**src/rtl/mux_serializer_pkg.sv**
```systemverilog
// rtl/mux_serializer_pkg.sv - shared types and helpers for the word serializer
//
// Purpose: holds the serializer state encoding, the list of supported word
// widths and the index-width helper shared by the top and the mux tree.
// Ports: none (package).
package mux_serializer_pkg;

  typedef enum logic {
    ST_IDLE  = 1'b0,  // no word held
    ST_SHIFT = 1'b1   // bits of a word being emitted
  } state_t;

  localparam int NUM_LEGAL_WIDTHS = 4;
  localparam int LEGAL_WIDTHS [NUM_LEGAL_WIDTHS] = '{2, 4, 8, 16};

  // Number of index bits (and mux-tree levels) needed for a word width.
  function automatic int idx_width(input int width);
    return $clog2(width);
  endfunction

  function automatic bit width_legal(input int width);
    bit ok;
    ok = 1'b0;
    for (int i = 0; i < NUM_LEGAL_WIDTHS; i++) begin
      if (LEGAL_WIDTHS[i] == width) ok = 1'b1;
    end
    return ok;
  endfunction

endpackage

```
**src/rtl/mux_serializer_mux_tree.sv**
```systemverilog
// rtl/mux_serializer_mux_tree.sv - binary tree of 2:1 muxes selecting one word bit
//
// Purpose: picks data[sel] using log2(WIDTH) levels of 2:1 muxes; sel[0]
// steers the first (leaf-side) level, the MSB of sel steers the root.
// Ports:
//   data    - word being serialized
//   sel     - bit index
//   bit_out - selected bit
module mux_tree
  import mux_serializer_pkg::*;
#(
  parameter int WIDTH = 8
) (
  input  logic [WIDTH-1:0]         data,
  input  logic [$clog2(WIDTH)-1:0] sel,
  output logic                     bit_out
);

  localparam int LEVELS = idx_width(WIDTH);

  // Each level halves the candidate set; levels are separate signals so the
  // tree stays a clean acyclic combinational network.
  for (genvar l = 0; l < LEVELS; l++) begin : g_lvl
    logic [(WIDTH >> l)-1:0]     d_in;
    logic [(WIDTH >> (l+1))-1:0] q;

    if (l == 0) begin : g_first
      assign d_in = data;
    end else begin : g_next
      assign d_in = g_lvl[l-1].q;
    end

    for (genvar i = 0; i < (WIDTH >> (l+1)); i++) begin : g_mux
      assign q[i] = sel[l] ? d_in[2*i+1] : d_in[2*i];
    end
  end

  assign bit_out = g_lvl[LEVELS-1].q[0];

endmodule

```
**src/rtl/mux_serializer.sv**
```systemverilog
// rtl/mux_serializer.sv - parallel-load, LSB-first word serializer
//
// Purpose: accepts a WIDTH-bit word with a valid/ready handshake and emits it
// one registered bit per enabled clock, supporting back-to-back words.
// Ports:
//   C          - clock, rising edge
//   CLR        - asynchronous active-high reset
//   CE         - clock enable; low holds all state
//   D          - parallel word, bit 0 sent first
//   LOAD_VALID - D holds a word offered for loading
//   LOAD_READY - word on D is accepted on this edge (combinational)
//   O          - registered serial bit
//   O_VALID    - O carries a valid bit
//   LAST       - O carries bit WIDTH-1 of the current word
module mux_serializer
  import mux_serializer_pkg::*;
#(
  parameter int WIDTH = 8
) (
  input  logic             C,
  input  logic             CLR,
  input  logic             CE,
  input  logic [WIDTH-1:0] D,
  input  logic             LOAD_VALID,
  output logic             LOAD_READY,
  output logic             O,
  output logic             O_VALID,
  output logic             LAST
);

  localparam int IW = idx_width(WIDTH);
  localparam logic [IW-1:0] IDX_LAST = IW'(WIDTH - 1);

  state_t           state;
  logic [IW-1:0]    index;
  logic [WIDTH-1:0] word;
  logic             sel_bit;
  logic             accept;

  // Ready while idle or while the final bit is on O, so the next word can
  // follow with no gap. Held low during CLR so nothing is accepted then.
  assign LOAD_READY = CE & ~CLR & ((state == ST_IDLE) | LAST);
  assign accept     = LOAD_VALID & LOAD_READY;

  mux_tree #(.WIDTH(WIDTH)) u_mux_tree (
    .data    (word),
    .sel     (index),
    .bit_out (sel_bit)
  );

  always_ff @(posedge C or posedge CLR) begin
    if (CLR) begin
      state   <= ST_IDLE;
      index   <= '0;
      word    <= '0;
      O       <= 1'b0;
      O_VALID <= 1'b0;
      LAST    <= 1'b0;
    end else if (CE) begin
      if (accept) begin
        // Bit 0 goes straight from D so it appears on the accept edge.
        state   <= ST_SHIFT;
        word    <= D;
        O       <= D[0];
        O_VALID <= 1'b1;
        LAST    <= 1'b0;
        index   <= IW'(1);
      end else if (state == ST_SHIFT) begin
        if (LAST) begin
          state   <= ST_IDLE;
          O_VALID <= 1'b0;
          LAST    <= 1'b0;
        end else begin
          O       <= sel_bit;
          O_VALID <= 1'b1;
          LAST    <= (index == IDX_LAST);
          // Stop at the top index instead of wrapping; the next accept
          // reloads it anyway.
          if (index != IDX_LAST) index <= index + IW'(1);
        end
      end
    end
  end

endmodule

```
**config.mk**
```make
export PLATFORM = asap7
export DESIGN_NAME = mux_serializer
export DESIGN_NICKNAME = d
export VERILOG_FILES = /design/src/rtl/mux_serializer_pkg.sv /design/src/rtl/mux_serializer_mux_tree.sv /design/src/rtl/mux_serializer.sv
export SDC_FILE = /design/constraint.sdc
export NUM_CORES = 1
export LEC_CHECK = 0
export BUFFER_PORTS_ARGS = -buffer_cell BUFx2_ASAP7_75t_R
export CAP_MARGIN = 20
export CORE_AREA = 1 1 5.8 8.3
export CORNER = TC
export CTS_CLUSTER_SIZE = 40
export DETAILED_ROUTE_END_ITERATION = 7
export DIE_AREA = 0 0 6.8 9.3
export GPL_TIMING_DRIVEN = 0
export PLACE_DENSITY = 0.72
export SETUP_SLACK_MARGIN = 10.0
export SYNTH_ARGS = -nofsm -noshare
export SYNTH_HDL_FRONTEND = slang
export SYNTH_HIERARCHICAL = 1
export SYNTH_MINIMUM_KEEP_SIZE = 0
export SYNTH_SLANG_ARGS = --single-unit
```
**constraint.sdc**
```tcl
# times in ps, capacitances in fF
create_clock -name C -period 460 [get_ports C]
set_input_delay 69 -clock C [delete_from_list [all_inputs] [get_ports C]]
set_output_delay 69 -clock C [all_outputs]
set_load 2 [all_outputs]
```
==> results.toml, run 1 <==
[setup_path]
startpoint_type = "flip-flop"
worst_setup_path_end_kind = "output port"
cp_max_fo = 10
critPathRequiredTime_ps = 391
cp_data_arrival_time_ps = 238
path_class = "flip-flop to output port"

[timing]
post-route-period-util_pct = 66.6
fin_setup_tns_ps = 0
hold_viol = 0
slew_violations = 0
fin_worst_skew_ps = 3.45
fmax_mhz = 3260
worstMarginPinSlew_ps = 81.1
maxSlewHeadroom_pct = 74.6
rsz0062_at_grt = "no"
setup-violations-final = 0
layout_min_cycle_time_ps = 307
hold_ws_ps = 32.1

[place]
gp_congestion = 0.479
dp_hpwl_um = 177
numPortBuffers = 14

[power_and_ir_drop]
powerDensity_nw_per_um2 = 11600
power_leakage_nw = 10.1
peakVddDrop_mv = 3.39

[logic_synthesis]
synth_compound_area_share_pct = 30.9
yosys.area_share.xor_xnor_pct = 0
synth_area_leaders = "DFFASRHQNx1 (44%), OA21x2 (8.6%), AO21x1 (7.4%)"
postSynthCellCount = 97
synthAdderAreaFrac_pct = 0
synth_top_area_cell = "DFFASRHQNx1"
yosysMostFrequentCell = "INVx1"
synth-simple-area-share_pct = 11.4
ys_seq_elements = 15
synthDistinctLibCells = 25
synthFlopType = "DFFASRHQNx1"
synth_comb_area_leader = "compound AO/OA/AOI/OAI gates"
synthArstFlopShare_pct = 100
ys_top_cells_by_count = "INVx1 (22), DFFASRHQNx1 (15), AO21x1 (11), OA21x2 (11), NAND2x1 (7)"
syn-cell-area_sq_um = 13.0
yosys.area.top_type_share_pct = 43.6
yosysWarnings = 33
syn_area_per_cell_sq_um = 0.134
ys_seq_area_share_pct = 43.6

[finish]
seqCellArea_sq_um = 5.69
layout-drive-gt1-share_pct = 33.3
nFillCells = 201
fin_nets = 142
insertedDiodeCount = 0
synthToLayoutAreaGrowth_pct = 26.4
multi_input_area_sq_um = 5.51

[floorplanning]
die_w_um = 6.80
core_area_sq_um = 33.4
dieArea_sq_um = 63.2
ios = 16
initial_core_util_pct = 39.1
die_h_um = 9.30
rows = 26

[clock_network]
clockBufferDepth = 2
h-tree-depth = 1
cts_setup_buffers = 0
cts_tree = "done"
root_buffer = "BUFx2"
clock_sinks = 15
ctsHoldBuffers = 0
path_clk_slew_ps = 27
clk_latency_ps = 43
cts.repair.resized = 0
cts_buffers = 3

[detailed_routing]
vias = 939
drtPass1Iterations = 2
antenna_left = 0
drcViolationCount = 0
wire_per_inst_um = 1.27
via_per_inst = 5.19
wl_um = 230
drt_iter0_markers = 24

[min_path]
worstHoldPathType = "input pin to flip-flop"

[global_routing]
grt_pass1_vias = 933
grt_max_degree = 21
grt_util_all_layers_pct = 4.91
grt_overflow = 0
grt_pass1_wl_um = 401

[flow_run]
maxCapViolations = 0

[outcome]
status = "complete, no violations"
==> worst paths after layout <==
check,from,end,slack [ps],cells after the start
worst max-delay path,LAST$_DFFE_PP0P_,LOAD_READY,153,4
worst min-delay path,CE,state$_DFFE_PP0P_,32,2
worst max register to register,index[1]$_DFFE_PP0P_,O$_DFFE_PP0P_,174,9
worst min register to register,O$_DFFE_PP0P_,O$_DFFE_PP0P_,59,1
max in group asynchronous,CLR,word[2]$_DFFE_PP0P_,398,2
min in group asynchronous,CLR,word[4]$_DFFE_PP0P_,37,2
==> cells in the final DEF, fill, tap and decap left out <==
master        n
INVx3         1
AND4x1        1
NAND2x1       7
OA22x2        1
INVx2         1
BUFx6f        3
BUFx12f       1
NOR2x1        1
AND3x1        2
AND2x2        1
AOI211x1      1
AO22x1        1
DFFASRHQNx1  15
AOI22x1       3
AO32x1        1
INVx1        22
OA211x2       5
OAI21x1       1
NAND2x2       1
TIEHIx1      15
AOI21x1       2
OR3x1         2
BUFx2        18
AO21x1       11
OR4x1         1
OA21x2       11
==> per-layer routing <==
layer	routed length, um	up-vias	GRT usage [%]
M2	75	514	9.67
M4	10	15	0.837
M3	131	42	10.7
M6	0	0	0
M5	13	0	2.34
M1	-	368	-
M7	0	-	0
==> metrics by stage <==
step / power, mW / instances / area (sq um) / utilization [%] / setup WS [ps]
global placement: 0.169 / 177 / 16.2 / 48.5 / 160
global route: 0.198 / 181 / 16.5 / 49.4 / 147
finish: 0.190 / 181 / 16.5 / 49.4 / 153
CTS: 0.191 / 181 / 16.5 / 49.4 / 155
floorplan: 0.156 / 111 / 13.6 / - / 185
detailed placement: 0.170 / 177 / 16.2 / 48.5 / 159
==> layout make-up <==
class,count,area share [%]
Buffer,4,4.25
Clock buffer,4,1.77
Inverter,24,6.64
Multi-Input combinational cell,53,33.5
Sequential cell,15,34.5
Tap cell,52,9.20
Tie cell,15,3.98
Timing Repair Buffer,14,6.19
==> critical path: stages (launching register included) <==
cell	delay (ps)
DFFASRHQNx1	84
INVx3	16
OA211x2	44
BUFx12f	25
BUFx2	22
==> power by group <==
group,switching (mW),internal (mW)
clock network,0.0123,0.00886
logic,0.0461,0.0515
registers,0.0126,0.0590
total,0.0710,0.119
==> sequential cells by signal (all words and copies together) (netlist names) <==
name	cells
word	8
index	3
LAST	1
O	1
O_VALID	1
state	1
==> cell families (layout without fill, tap and decap cells) <==
| family | Yosys count | count (layout) |
|---|---|---|
| other | 1 | 15 |
| flip-flops | 15 | 15 |
| buffers and inverters | 28 | 46 |
| AO/OA/AOI/OAI | 37 | 37 |
| AND/OR/NAND/NOR | 16 | 16 |
Note: power is estimated with default switching activity, not from simulation.
==> run 2: changes to the inputs <==
PLACE_DENSITY = 0.74   (was 0.72)
clock period = 277 ps   (was 460 ps; I/O delays follow)
==> results.toml, run 2 (synthesis gave the netlist of run 1 again) <==
[detailed_routing]
wl_m2_um = 77
drt_iter0_markers = 4
via_per_inst = 4.98
drtPass1Iterations = 2
wl_um = 233
vias = 946
antenna_left = 0
drcViolationCount = 0
m3_length_um = 123
m4_length_um = 17
wire_per_inst_um = 1.23

[power_and_ir_drop]
p_total_uw = 332
peakVddDrop_mv = 6.06
powerDensity_nw_per_um2 = 19200
power_leakage_nw = 11.2

[clock_network]
h-tree-depth = 1
cts_tree = "done"
cts_buffers = 3
root_buffer = "BUFx2"
clock_sinks = 15
clk_latency_ps = 43
clockBufferDepth = 2
ctsHoldBuffers = 0
path_clk_slew_ps = 27

[timing]
fin_setup_tns_ps = 0
hold_ws_ps = 5.93
layout_min_cycle_time_ps = 270
post-route-period-util_pct = 97.5
setup-violations-final = 0
fmax_mhz = 3700
rsz0062_at_grt = "yes"
layout_setup_ws_ps = 7.04
worstMarginPinSlew_ps = 80.2
slew_violations = 0
fin_worst_skew_ps = 3.48
maxSlewHeadroom_pct = 75.0
hold_viol = 0

[global_routing]
grt_pass1_wl_um = 400
grt_overflow = 0
grt_max_degree = 21
grt_pass1_vias = 969
grt_util_all_layers_pct = 4.94

[place]
dp_hpwl_um = 179
placed_cell_area_sq_um = 16.2
gp_congestion = 0.482
numPortBuffers = 14
dp.cells = 177
dp_slack_ps = -6.01

[finish]
layout-drive-gt1-share_pct = 37.7
largest_reg_flops = 8
synthToLayoutAreaGrowth_pct = 32.4
layout_common_cells = "INVx1 (22), BUFx2 (18), DFFASRHQNx1 (15), TIEHIx1 (15)"
largestRegisters = "word (8), index (3)"
utilization_pct = 51.7
final_area_sq_um = 17.3
insertedDiodeCount = 0
layout_commonest_cell = "INVx1"
fin_nets = 151
fin_cells = 190
top_register = "word"

[setup_path]
reg2reg_setup_slack_ps = 7
worstPathCellList = "INVx1, BUFx6f, NAND2x1, OA211x2, OR3x1, NAND2x2, INVx1, AO21x1, AOI22x1"
worst_setup_path_end_kind = "flip-flop"
r2r_start = "index[1]$_DFFE_PP0P_"
slowest_delay_ps = 65
critPathRequiredTime_ps = 301
startpoint = "index[1]$_DFFE_PP0P_"
cp_data_arrival_time_ps = 294
critPathSlowestCell = "DFFASRHQNx1"
cp_max_fo = 8
path_common_cell = "INVx1"
path_class = "flip-flop to flip-flop"
startpoint_type = "flip-flop"

[min_path]
hold_start = "CE"
worstHoldPathType = "input pin to flip-flop"

[floorplanning]
die_w_um = 6.80
core_area_sq_um = 33.4
initial_core_util_pct = 39.1
ios = 16
dieArea_sq_um = 63.2
rows = 26
die_h_um = 9.30

[outcome]
status = "complete, no violations"

[flow_run]
maxCapViolations = 0
-- run 2: worst max-delay path: cells and delay by family, from the launching register on --
family,cells,cell delay (ps)
buffers and inverters,3,53
flip-flops,1,65
AND/OR/NAND/NOR,3,58
AO/OA/AOI/OAI,3,74
-- run 2: path summary, 6_finish.rpt --
path,endpoint,cells past startpoint
worst min-delay path,state$_DFFE_PP0P_,2
worst min register to register,O$_DFFE_PP0P_,1
max in group asynchronous,word[7]$_DFFE_PP0P_,2
worst max-delay path,O$_DFFE_PP0P_,9
worst max register to register,O$_DFFE_PP0P_,9
min in group asynchronous,word[0]$_DFFE_PP0P_,2
-- run 2: final cells by class --
cell class | instances | area [sq um]
clock buffers | 4 | 0.292
fillers | 184 | 16.1
repair buffers | 23 | 1.81
inverters | 24 | 1.09
flip-flops and latches | 15 | 5.69
multi-input cells | 53 | 5.51
plain buffers | 4 | 0.700
tie cells | 15 | 0.656
well taps | 52 | 1.52
-- run 2: power by group --
part / internal, mW / switching [mW] / leakage, nW
Sequential: 0.0980 / 0.0152 / 2.79
Combinational: 0.0995 / 0.0852 / 8.13
Clock: 0.0147 / 0.0195 / 0.273
Total: 0.212 / 0.120 / 11.2
-- run 2: routing by layer --
layer | track usage [%] | part of all wire, % | vias up
M4 | 1.60 | 7.3 | 14
M1 | - | - | 386
M3 | 9.80 | 53 | 37
M2 | 10.1 | 33 | 509
M6 | 0 | 0 | 0
M7 | 0 | 0 | -
M5 | 2.60 | 5.6 | 0
-- run 2: what timing repair did --
| action | CTS | global route |
|---|---|---|
| pin swaps | 0 | 1 |
| resized for setup | 0 | 0 |
| setup endpoints to repair | 2 | 2 |
| setup buffers | 2 | 7 |
| gates cloned | 0 | 0 |
==> run 3: changes to the inputs <==
--- a/config.mk
+++ b/config.mk
@@ -9,3 +9,3 @@
 export CAP_MARGIN = 20
-export CORE_AREA = 1 1 5.8 8.3
+export CORE_AREA = 2.5 2.5 7.3 9.8
 export CORNER = TC
@@ -13,4 +13,5 @@
 export DETAILED_ROUTE_END_ITERATION = 7
-export DIE_AREA = 0 0 6.8 9.3
+export DIE_AREA = 0 0 9.8 12.3
 export GPL_TIMING_DRIVEN = 0
+export MAX_ROUTING_LAYER = M5
 export PLACE_DENSITY = 0.74
==> constraint.sdc (replaced) <==
# times in ps, capacitances in fF
create_clock -name C -period 277 [get_ports C]
set_input_delay 27.7 -clock C [delete_from_list [all_inputs] [get_ports C]]
set_output_delay 27.7 -clock C [all_outputs]
set_load 2 [all_outputs]
==> results.toml, run 3 (synthesis gave the netlist of run 1 again) <==
[timing]
post-route-period-util_pct = 97.0
slew_violations = 0
setup-violations-final = 0
fmax_mhz = 3720
hold_viol = 0
worstMarginPinSlew_ps = 82.1
rsz0062_at_grt = "yes"
maxSlewHeadroom_pct = 74.3
layout_min_cycle_time_ps = 269
fin_worst_skew_ps = 3.36

[setup_path]
path_common_cell = "INVx1"
worst_setup_path_end_kind = "flip-flop"
cp_num_buf_inv = 3
slowest_delay_ps = 65
path_class = "flip-flop to flip-flop"
cp_data_arrival_time_ps = 293
startpoint_type = "flip-flop"
critPathRequiredTime_ps = 301
cp_max_fo = 8
worstPathCellList = "INVx1, BUFx6f, NAND2x1, OA211x2, OR3x1, NAND2x2, INVx1, AO21x1, AOI22x1"
critPathSlowestCell = "DFFASRHQNx1"
crit_family = "compound AO/OA/AOI/OAI gates"

[place]
dp.cells = 177
placed_cell_area_sq_um = 16.2
numPortBuffers = 14
gp_congestion = 0.503
dp_hpwl_um = 196

[power_and_ir_drop]
pwr-share-comb_pct = 55.9
p_switching_uw = 122
sequentialPowerShare_pct = 33.6
peakVddDrop_mv = 6.92
p_sw_share_pct = 36.4
internal-power_uw = 213
power_leakage_nw = 10.9
powerDensity_nw_per_um2 = 19600
p_total_uw = 335
p_clk_share_pct = 10.5

[detailed_routing]
via_per_inst = 5.20
drcViolationCount = 0
antenna_left = 0
drt_iter0_markers = 1
drtPass1Iterations = 2
vias = 982
wire_per_inst_um = 1.38
wl_um = 261

[global_routing]
grt_max_degree = 21
grt_util_all_layers_pct = 3.48
grt_pass1_wl_um = 424
grt_overflow = 0
grt_pass1_vias = 955

[clock_network]
root_buffer = "BUFx2"
clk_latency_ps = 43
clockBufferDepth = 2
cts_buffers = 3
path_clk_slew_ps = 28
h-tree-depth = 1
cts.repair.resized = 0
clock_sinks = 15
cts_tree = "done"

[floorplanning]
die_w_um = 9.80
rows = 26
dieArea_sq_um = 121
initial_core_util_pct = 39.1
ios = 16
core_area_sq_um = 33.4
die_h_um = 12.3

[finish]
layout_common_cells = "INVx1 (22), BUFx2 (20), DFFASRHQNx1 (15), TIEHIx1 (15)"
layout_commonest_cell = "INVx1"
fin_cells = 189
insertedDiodeCount = 0
utilization_pct = 51.4
fin_nets = 150
nFillCells = 180
top_register = "word"
layout-drive-gt1-share_pct = 37.2
largestRegisters = "word (8), index (3)"
multi_input_area_sq_um = 5.51
final_area_sq_um = 17.1
largest_reg_flops = 8
synthToLayoutAreaGrowth_pct = 31.5
seqCellArea_sq_um = 5.69

[outcome]
status = "complete, no violations"

[min_path]
worstHoldPathType = "input pin to flip-flop"

[flow_run]
maxCapViolations = 0
-- run 3: stage by stage --
stage / setup slack, ps / hold slack, ps / TNS [ps]
finish: 8.38 / 3.28 / 0
global route: 3.97 / 0.0125 / 0
CTS: 9.86 / 2.34 / 0
detailed placement: -6.14 / 43.6 / -6.14
global placement: -4.57 / 42.8 / -4.57
floorplan: 3.88 / 25.2 / 0
-- run 3: area by class of cell --
class / count / share of cell area (%)
clock buffers: 4 / 1.70
plain buffers: 4 / 4.08
multi-input cells: 53 / 32.1
tie cells: 15 / 3.83
inverters: 24 / 6.38
flip-flops and latches: 15 / 33.2
well taps: 52 / 8.84
repair buffers: 22 / 9.86
-- run 3: final timing paths --
path,from,end,slack [ps],cells past startpoint
setup reg to reg,index[1]$_DFFE_PP0P_,O$_DFFE_PP0P_,8,9
setup / recovery,index[1]$_DFFE_PP0P_,O$_DFFE_PP0P_,8,9
max in group asynchronous,CLR,word[6]$_DFFE_PP0P_,239,3
min in group asynchronous,CLR,state$_DFFE_PP0P_,13,3
hold reg to reg,O$_DFFE_PP0P_,O$_DFFE_PP0P_,59,1
hold / removal,D[4],word[4]$_DFFE_PP0P_,3,2
-- run 3: power by group through the flow --
stage	registers, mW	logic [mW]	clock network, mW
global route	0.114	0.197	0.0379
detailed placement	0.120	0.161	0
global placement	0.120	0.160	0
finish	0.113	0.188	0.0353
floorplan	0.118	0.141	0
CTS	0.117	0.172	0.0359
-- run 3: repair_timing --
item,in CTS,in global routing
setup buffers,2,4
pin swaps,3,1
hold endpoints to repair,17,0
hold buffers,2,0
setup endpoints to repair,1,2
-- run 3: per-layer routing --
layer	track usage, %	wire length [um]	part of all wire, %
M7	-	0	0
M6	-	0	0
M5	1.51	21	8.0
M4	1.29	23	8.8
M3	5.41	129	49
M2	4.86	87	33
